### config.mk
export PLATFORM = asap7
export DESIGN_NAME = mult_arbiter
export DESIGN_NICKNAME = d
export VERILOG_FILES = /design/src/rtl/mult_arbiter.sv
export SDC_FILE = /design/constraint.sdc
export NUM_CORES = 1
export LEC_CHECK = 0
export BUFFER_PORTS_ARGS = -buffer_cell BUFx2_ASAP7_75t_R
export CAP_MARGIN = 20
export CORE_UTILIZATION = 57
export CORNER = WC
export CTS_BUF_LIST = BUFx8_ASAP7_75t_R
export CTS_CLUSTER_SIZE = 16
export DETAILED_ROUTE_END_ITERATION = 10
export MAX_ROUTING_LAYER = M5
export PLACE_DENSITY_LB_ADDON = 0.3
export REMOVE_ABC_BUFFERS = 1
export SETUP_SLACK_MARGIN = 50.0
export SYNTH_ARGS = -nofsm -noshare
export SYNTH_HDL_FRONTEND = slang
export SYNTH_SLANG_ARGS = --single-unit
### constraint.sdc
# times in ps, capacitances in fF
create_clock -name sys_clk -period 720 [get_ports sys_clk]
set_clock_uncertainty 15 [all_clocks]
set_input_delay 180 -clock sys_clk [delete_from_list [all_inputs] [get_ports sys_clk]]
set_output_delay 180 -clock sys_clk [all_outputs]
set_load 2 [all_outputs]
### src/rtl/mult_arbiter.sv
// Two-requester arbiter in front of a shared 4x4 multiplier datapath, with a WAIT timeout.
// Define ARB_ROUND_ROBIN_EN for round-robin arbitration; fixed priority (req0 wins) otherwise.
module mult_arbiter #(
  parameter int unsigned TIMEOUT = 32
) (
  input  logic       sys_clk,
  input  logic       sys_rst,
  input  logic       req0,
  input  logic       req1,
  input  logic [3:0] a0,
  input  logic [3:0] b0,
  input  logic [3:0] a1,
  input  logic [3:0] b1,
  output logic       gnt0,
  output logic       gnt1,
  output logic       done0,
  output logic       done1,
  output logic       err,
  output logic [7:0] res,
  output logic       dp_start,
  output logic [3:0] dp_a,
  output logic [3:0] dp_b,
  input  logic       dp_flag,
  input  logic [7:0] dp_product,
  output logic       busy
);

  typedef enum logic [1:0] {S_IDLE, S_ISSUE, S_WAIT, S_DONE} state_t;

  localparam logic [7:0] LP_LAST_CNT = 8'(TIMEOUT - 1);

  state_t     r_state;
  state_t     w_next_state;
  logic [3:0] r_dp_a;
  logic [3:0] r_dp_b;
  logic [7:0] r_res;
  logic [7:0] r_cnt;
  logic       r_err_flag;
  logic       r_owner;
  logic       w_grant;
  logic       w_pick1;
  logic       w_timeout;

  // Gated by sys_rst so no grant pulse escapes while reset is held.
  assign w_grant   = (r_state == S_IDLE) && (req0 || req1) && !sys_rst;
  assign w_timeout = !dp_flag && (r_cnt == LP_LAST_CNT);

`ifdef ARB_ROUND_ROBIN_EN
  logic r_last1;

  // On contention the requester that was not served last wins.
  assign w_pick1 = req1 && (!req0 || !r_last1);

  always_ff @(posedge sys_clk or posedge sys_rst) begin
    if (sys_rst)      r_last1 <= 1'b1;
    else if (w_grant) r_last1 <= w_pick1;
  end
`else
  assign w_pick1 = req1 && !req0;
`endif

  always_ff @(posedge sys_clk or posedge sys_rst) begin
    if (sys_rst) r_state <= S_IDLE;
    else         r_state <= w_next_state;
  end

  always_comb begin
    // NOTE: default first so every path assigns w_next_state and no latch is inferred.
    w_next_state = r_state;
    case (r_state)
      S_IDLE:  if (w_grant) w_next_state = S_ISSUE;
      S_ISSUE: w_next_state = S_WAIT;
      S_WAIT:  if (dp_flag || w_timeout) w_next_state = S_DONE;
      S_DONE:  w_next_state = S_IDLE;
      default: w_next_state = S_IDLE;
    endcase
  end

  always_ff @(posedge sys_clk or posedge sys_rst) begin
    // NOTE: non-blocking assignments so every register samples pre-edge values.
    if (sys_rst) begin
      r_dp_a     <= '0;
      r_dp_b     <= '0;
      r_res      <= '0;
      r_cnt      <= '0;
      r_err_flag <= 1'b0;
      r_owner    <= 1'b0;
    end else begin
      case (r_state)
        S_IDLE: if (w_grant) begin
          r_dp_a  <= w_pick1 ? a1 : a0;
          r_dp_b  <= w_pick1 ? b1 : b0;
          r_owner <= w_pick1;
        end
        S_ISSUE: r_cnt <= '0;
        S_WAIT: begin
          if (dp_flag) begin
            r_res <= dp_product;
          end else if (w_timeout) begin
            r_res      <= '0;
            r_err_flag <= 1'b1;
          end else begin
            r_cnt <= r_cnt + 8'd1;
          end
        end
        S_DONE:  r_err_flag <= 1'b0;
        default: ;
      endcase
    end
  end

  always_comb begin
    gnt0     = w_grant && !w_pick1;
    gnt1     = w_grant && w_pick1;
    dp_start = (r_state == S_ISSUE);
    done0    = (r_state == S_DONE) && !r_owner;
    done1    = (r_state == S_DONE) && r_owner;
    err      = (r_state == S_DONE) && r_err_flag;
    busy     = (r_state != S_IDLE);
  end

  assign dp_a = r_dp_a;
  assign dp_b = r_dp_b;
  assign res  = r_res;

endmodule
* After elaboration in Yosys (flattened, before gate mapping)
Cells that the tools add are included.
Widths: inputs -> output; s select.
** Word-level totals
- Register bits :: 28
** Cells by class
- $add $sub $neg :: 1
- Eq/ne operators :: 9
- Muxes and demuxes :: 13
- Reductions and logical operators :: 26
** Operator list (number)
- $mux 8 :: 4
- $pmux 8 s2 :: 1
- $ne 2x2->1 const B :: 5
- $logic_and 1x1->1 :: 9
- $add 8x1->8 const B :: 1
- $eq 8x5->1 const B :: 1
- $mux 4 :: 2
- $pmux 2 s4 :: 1
- $reduce_bool 2->1 :: 4
- $reduce_and 2->1 :: 3
- $reduce_and 3->1 :: 2
- $logic_not 1->1 :: 5
- $eq 2x2->1 const B :: 2
- $mux 2 :: 2
- $eq 2x1->1 const B :: 1
- $logic_not 2->1 :: 1
- $logic_or 1x1->1 :: 2
- $mux 1 :: 2
- $pmux 1 s2 :: 1

* Logic depth before layout (Yosys ltp)
Gate-level depths: netlist (run 1).
- Depth after elaboration :: 5
- Mapped depth :: 6
- Gate-level depth less buffers :: 4

* Least setup slack after synthesis (run 1)
Ideal clock, no wire load.
- Kind :: input -> output
- Start :: input sys_rst
- End :: output gnt1
- Arrival :: 287.9 ps
- Required time :: 525.0 ps
- Slack :: 237.1 ps
- Stages :: 3
- Path buffers :: 1
- Path through :: NOR2x1 AND3x1 BUFx2
** Between the ends
- Word-level cells in the longest chain between the ends :: 3
** Ends and longest elaborated chain
- from (decl) :: RTL line 7 : input logic sys_rst,
- $logic_not 1->1 (no source line)
- $logic_and 1x1->1 :: RTL line 45 : assign w_grant = (r_state == S_IDLE) && (req0 || req1) && !sys_rst;
- $logic_and 1x1->1 :: RTL line 114 : gnt1 = w_grant && w_pick1;
- to (decl) :: RTL line 15 : output logic gnt1,
No other way between the ends.

* Worst setup path in the final report (run 1)
- Start :: register r_state[1]
- End :: output gnt1
** Between the ends
- Word-level cells in the longest chain between the ends :: 4
** Ends and longest elaborated chain
- from (decl) :: RTL line 32 : state_t r_state;
- from (signal assigned) :: RTL line 64 : else r_state <= w_next_state;
- $logic_not 2->1 :: RTL line 45
- $logic_and 1x1->1 (2 in series) :: RTL line 45
- $logic_and 1x1->1 :: RTL line 114
No other way between the ends.

==> impl_metrics.json, run 1 <==
{
  "run_status": "finished, final reports clean",
  "drt-vias-per-instance": 6.04,
  "worstSetupEndpoint": "gnt1",
  "ctsRootBufferMaster": "BUFx8_ASAP7_75t_R",
  "synth_cell_type_count": 23,
  "cts-hold-fix-buffers": 0,
  "power.density_cell_area_nw_per_um2": 5710,
  "synth_seq_area_share_pct": 52.2,
  "setup.worst_path.start": "r_state[1]",
  "cell_family_with_most_cp_delay": "simple AND/OR/NAND/NOR gates",
  "ys_async_sr_fraction_pct": 100,
  "numClockSinks": 28,
  "cts_inserted_buffers": 3,
  "drive_above_1_share_pct": 35.6,
  "track_usage_pct": 10.6,
  "initial_utilization_pct": 60.4,
  "syn-mean-instance-area_um2": 0.145,
  "dominantRegCellSynth": "DFFASRHQNx1_ASAP7_75t_R",
  "die_h_um": 7.97,
  "peakVddDrop_v": 0.00178,
  "grt_overflow": 0,
  "reg2reg_to": "r_cnt[1]",
  "cts.clk_slew.worst_paths_ps": 25,
  "stdcell_count": 250,
  "post-route-min-period_ps": 603,
  "min_period_over_period_pct": 83.7,
  "critical_path_cell_count": 4,
  "cell_count_after_placement": 247,
  "synthesis.area_um2": 20.3,
  "postCtsSetupBuffers": 0,
  "number_of_global_route_vias_before_repair": 1475,
  "critical-path-slowest-cell": "DFFASRHQNx1_ASAP7_75t_R",
  "drc_errors": 0,
  "cp_data_required_time_ps": 525,
  "port_buffers": 51,
  "worst_r2r_path_depth": 4,
  "hold_violations": 0,
  "timing.critical_path.buf_inv": 1,
  "slew-limit-headroom_pct": 43.6,
  "post_drt_wl_per_cell_um": 1.53,
  "cp.arrival_ps": 408,
  "synth_warnings": 1,
  "syn_to_final_growth_pct": 27.0,
  "slew_violations": 0,
  "drtPass1Iterations": 3,
  "totalNegativeSetupSlack_ps": 0,
  "row_count": 21,
  "num-fill-cells": 162,
  "hold_path.startpoint": "r_err_flag",
  "ctsLongestPathBuffers": 2,
  "leakage_nw": 231,
  "htreeDepth": 1,
  "critical_path.max_fanout": 10,
  "cts_tree": "built",
  "drt-total-wl_um": 382,
  "min_path_type": "flip-flop to flip-flop",
  "netlist_instances": 140,
  "post_cts_resized": 0,
  "detailroute.via_count": 1511,
  "worst_reg2reg_startpoint": "r_cnt[0]",
  "worst_path_largest_cell_delay_ps": 139,
  "tightestPinTransition_ps": 180,
  "core_um2": 33.7,
  "timing_worst_setup_path_type": "flip-flop to primary output",
  "antenna_left": 0,
  "drt-initial-drc-count": 36,
  "finalWeightedCongestion": 0.589,
  "nets": 239,
  "clk_latency_ps": 65,
  "antenna_cells_inserted": 0,
  "achievable-frequency_mhz": 1660,
  "worstSetupStartpointType": "flip-flop",
  "grt_first_pass_wirelength_um": 631,
  "chipWidth_um": 7.97,
  "max_cap_viol_count": 0,
  "worstPathCellList": "NAND2x1 -> NOR2x1 -> AND3x1 -> BUFx2",
  "dp.final_hpwl_um": 313,
  "die-area_um2": 63.6,
  "crit_path_end_kind": "primary output",
  "num_io_pins": 52,
  "setup_viol": 0,
  "mostFrequentLayoutCell": "BUFx2_ASAP7_75t_R",
  "grt_max_degree": 29,
  "most-common-layout-cells": "52 x BUFx2_ASAP7_75t_R, 35 x INVx1_ASAP7_75t_R, 28 x DFFASRHQNx1_ASAP7_75t_R, 28 x TIEHIx1_ASAP7_75t_R, 10 x AO32x1_ASAP7_75t_R",
  "ys_seq_elements": 28,
  "rsz0062_at_grt": "false",
  "rrSetupSlack_ps": 276
}
-- Yosys cell counts, drive strengths merged (3+ instances only) --
cell | instances | area share, %
AO222 | 8 | 6.9
AND2 | 6 | 2.6
AO21 | 5 | 2.2
AND3 | 7 | 3.0
NAND2 | 6 | 2.6
AO221 | 3 | 2.2
BUF | 14 | 6.1
DFFASRHQN | 28 | 52
INV | 35 | 7.5
NOR2 | 3 | 1.3
OR3 | 5 | 2.2
AO32 | 10 | 5.7
-- sequential cells by signal, indices dropped and copies added, names as in the netlist --
signal and flops:
r_cnt 8, res 8, dp_a 4, dp_b 4, r_state 2, r_err_flag 1, r_owner 1
-- logic make-up (layout without fill, tap and decap cells) --
| logic type | after synthesis | in the layout | share of synthesized area (%) |
|---|---|---|---|
| AOI/OAI and AO/OA | 30 | 30 | 19.4 |
| DFF | 28 | 28 | 52.2 |
| buffers and inverters | 49 | 90 | 13.6 |
| and+or+nand+nor | 32 | 32 | 14.6 |
| other | 1 | 28 | 0.215 |
-- power breakdown --
| part | total, mW | internal [mW] | switching, mW |
|---|---|---|---|
| clock network | 0.0209 | 0.0112 | 0.00979 |
| registers | 0.0602 | 0.0512 | 0.00887 |
| logic | 0.0664 | 0.0315 | 0.0347 |
-- final cells by class --
| class | instances | area (µm²) | area share, % |
|---|---|---|---|
| multi-input combinational | 62 | 6.91 | 26.8 |
| timing repair buffer | 52 | 3.79 | 14.7 |
| clock buffer | 3 | 0.525 | 2.03 |
| tie | 28 | 1.22 | 4.74 |
| inverter | 35 | 1.53 | 5.93 |
| sequential | 28 | 10.6 | 41.1 |
| tap | 42 | 1.22 | 4.74 |
-- routing by layer --
metal | wire length [µm] | vias to the layer above | global-route usage, %
M1 | - | 583 | -
M2 | 145 | 791 | 18.4
M6 | 0 | 0 | -
M3 | 181 | 111 | 15.8
M4 | 37 | 26 | 2.53
M5 | 17 | 0 | 3.38
M7 | 0 | - | -
-- worst min path at each step --
stage,to,slack [ps],cells past startpoint
after floorplan,r_err_flag,65,1
after global placement,r_err_flag,70,1
after detailed placement,r_err_flag,72,1
after CTS,r_err_flag,71,1
after global routing,r_err_flag,75,1
final,r_err_flag,71,1
-- stage by stage --
stage          util, %  power, mW  instance area (µm²)  hold slack (ps)  worst slack (ps)
4_1_cts           76.7      0.148                 25.8             71.4               117
3_3_place_gp      75.1      0.126                 25.3             70.2               162
3_5_place_dp      75.1      0.127                 25.3             71.5               155
5_1_grt           76.7      0.153                 25.8             74.6               103
2_1_floorplan        -      0.106                 20.3             65.1               238
6_report          76.7      0.148                 25.8             71.1               117
(Power assumes the default switching activity.)
==> inputs of run 2 (changes only) <==
Settings changed: ABC_AREA set to 1, CORE_UTILIZATION 57 to 54.
Clock period 720 ps to 560 ps, I/O delays scaled along.
==> run 2 against run 1 <==
Setup slack worse by 49 ps. Clock-buffer cell count unchanged. Die area up 17%. Global-route usage down 1.1 points. First-iteration DRC count down 75%. Final cell count up 22%. Clock power up 38%. Sequential share of layout area down 6.1 points. Critical endpoint is now gnt0. Largest cell class is now multi-input combinational cells. Highest routed layer unchanged.
==> impl_metrics.json, run 2 <==
{
  "drc_errors": 0,
  "dominantRegCellSynth": "DFFASRHQNx1_ASAP7_75t_R",
  "cts_tree": "built",
  "min_path_type": "flip-flop to flip-flop",
  "post_cts_resized": 0,
  "cts.clk_slew.worst_paths_ps": 27,
  "syn-mean-instance-area_um2": 0.133,
  "power.switching_mw": 0.0830,
  "swShare_pct": 41.1,
  "num_io_pins": 52,
  "rrSetupSlack_ps": 145,
  "post_drt_wl_per_cell_um": 1.36,
  "worstHoldEndpoint": "r_err_flag",
  "drt-initial-drc-count": 9,
  "grt_first_pass_wirelength_um": 731,
  "ctsRootBufferMaster": "BUFx8_ASAP7_75t_R",
  "power.internal_mw": 0.118,
  "die-area_um2": 74.3,
  "netlist_instances": 178,
  "timing.hold.worst_path_depth": 1,
  "max_cap_viol_count": 0,
  "row_count": 24,
  "chipWidth_um": 8.62,
  "tightestPinTransition_ps": 188,
  "drtPass1Iterations": 2,
  "cp.arrival_ps": 337,
  "grt.busiest_layer": "M2",
  "ys_seq_elements": 28,
  "numClockSinks": 28,
  "synth_commonest_cells": "39 x NAND2x1_ASAP7_75t_R, 33 x INVx1_ASAP7_75t_R, 28 x DFFASRHQNx1_ASAP7_75t_R",
  "die_h_um": 8.62,
  "slew_violations": 0,
  "post-route-min-period_ps": 492,
  "drt-vias-per-instance": 5.50,
  "syn_to_final_growth_pct": 28.1,
  "use_m2_pct": 15.6,
  "ff_latch_area_um2": 10.6,
  "antenna_cells_inserted": 0,
  "ys_async_sr_fraction_pct": 100,
  "cts_inserted_buffers": 3,
  "peakVddDrop_v": 0.00169,
  "synth_cell_type_count": 22,
  "clk_latency_ps": 66,
  "share_clk_of_total_power_pct": 14.3,
  "synth_warnings": 1,
  "worstSetupStartpointType": "flip-flop",
  "worst_reg2reg_startpoint": "r_cnt[5]",
  "core_um2": 42.7,
  "min_period_over_period_pct": 87.9,
  "cp_data_required_time_ps": 405,
  "grt_use_m4_pct": 2.56,
  "power.density_cell_area_nw_per_um2": 6660,
  "leakage_nw": 285,
  "cts-hold-fix-buffers": 0,
  "synth.top_cell.area_share_pct": 44.9,
  "synth.largest_area_cell": "DFFASRHQNx1_ASAP7_75t_R",
  "dp.final_hpwl_um": 342,
  "ctsLongestPathBuffers": 2,
  "synthesis.area_um2": 23.6,
  "synth_seq_area_share_pct": 44.9,
  "final_core_utilization_pct": 71.0,
  "track_usage_pct": 9.51,
  "groute.layer.m3.usage_pct": 15.1,
  "hold_path.startpoint": "r_err_flag",
  "most-common-layout-cells": "55 x BUFx2_ASAP7_75t_R, 39 x NAND2x1_ASAP7_75t_R, 33 x INVx1_ASAP7_75t_R",
  "timing_worst_setup_path_type": "flip-flop to primary output",
  "hold_violations": 0,
  "setup_viol": 0,
  "nets": 288,
  "critical_path.max_fanout": 5,
  "slew-limit-headroom_pct": 41.1,
  "relative_contribution_of_sequential_cells_to_total_power_pct": 37.0,
  "grt_overflow": 0,
  "htreeDepth": 1,
  "footprint_of_the_multi_input_gates_um2": 10.9,
  "finalWeightedCongestion": 0.643,
  "postCtsSetupBuffers": 0,
  "drive_above_1_share_pct": 28.3,
  "reg2reg_to": "r_cnt[2]",
  "crit_path_end_kind": "primary output",
  "mostFrequentLayoutCell": "BUFx2_ASAP7_75t_R",
  "number_of_global_route_vias_before_repair": 1790,
  "run_status": "finished, final reports clean",
  "grt_max_degree": 29,
  "port_buffers": 51,
  "synthTopCellsByArea": "DFFASRHQNx1_ASAP7_75t_R 45%, NAND2x1_ASAP7_75t_R 14%, INVx1_ASAP7_75t_R 6.1%",
  "worst_r2r_path_depth": 7,
  "drt-total-wl_um": 415,
  "relative_contribution_of_combinational_cells_to_total_power_pct": 48.7,
  "totalNegativeSetupSlack_ps": 0,
  "synth.most_common_cell": "NAND2x1_ASAP7_75t_R",
  "achievable-frequency_mhz": 2030,
  "rsz0062_at_grt": "false",
  "num-fill-cells": 240,
  "initial_utilization_pct": 55.4,
  "detailroute.via_count": 1682,
  "antenna_left": 0
}
## run 2: cells by family after synthesis
logic type,count (synthesis),synth area share [%]
DFF,28,44.9
AOI/OAI and AO/OA,32,15.6
buffers and inverters,41,8.88
other,1,0.185
xor gates and xnor gates,3,2.03
and+or+nand+nor,73,28.4
## run 2: power groups by stage
stage / registers, mW / logic [mW] / clock network [mW]
2_1_floorplan: 0.0746 / 0.0704 / 0
3_3_place_gp: 0.0752 / 0.0979 / 0
3_5_place_dp: 0.0758 / 0.0987 / 0
4_1_cts: 0.0748 / 0.0992 / 0.0292
5_1_grt: 0.0757 / 0.104 / 0.0305
6_report: 0.0746 / 0.0982 / 0.0289
## run 2: routing by layer
metal | up-vias | routed length, µm
M4 | 28 | 33
M2 | 888 | 157
M5 | 0 | 18
M7 | - | 0
M6 | 0 | 0
M1 | 678 | -
M3 | 88 | 205
## run 2: layout make-up
class	count	area share [%]
multi-input cells	108	35.9
flip-flops and latches	28	35.0
repair buffers	55	13.2
inverters	35	5.15
well taps	48	4.62
tie cells	28	4.04
clock buffers	3	1.73
clock inverters	1	0.241
## run 2: through the flow
step	power, mW	area, µm²	cells	hold slack [ps]	setup slack [ps]
after detailed placement	0.175	29.7	302	71.3	127
after CTS	0.203	30.3	306	71.0	67.8
after floorplan	0.145	24.3	199	66.6	132
after global placement	0.173	29.7	302	70.3	128
final	0.202	30.3	306	72.2	67.9
after global routing	0.210	30.3	306	72.9	61.1
## run 2: worst max-delay path by stage
stage,endpoint,slack [ps],from
after global placement,gnt1,128,sys_rst
after CTS,gnt0,68,r_state[1]
final,gnt0,68,r_state[1]
after global routing,gnt0,61,r_state[1]
after floorplan,gnt1,132,r_state[1]
after detailed placement,gnt1,127,sys_rst
## run 2: critical path, stage by stage, from the launching register on
cell,delay [ps]
DFFASRHQNx1_ASAP7_75t_R,128
NAND2x2_ASAP7_75t_R,39
NOR2x1_ASAP7_75t_R,32
AND2x2_ASAP7_75t_R,39
BUFx2_ASAP7_75t_R,33
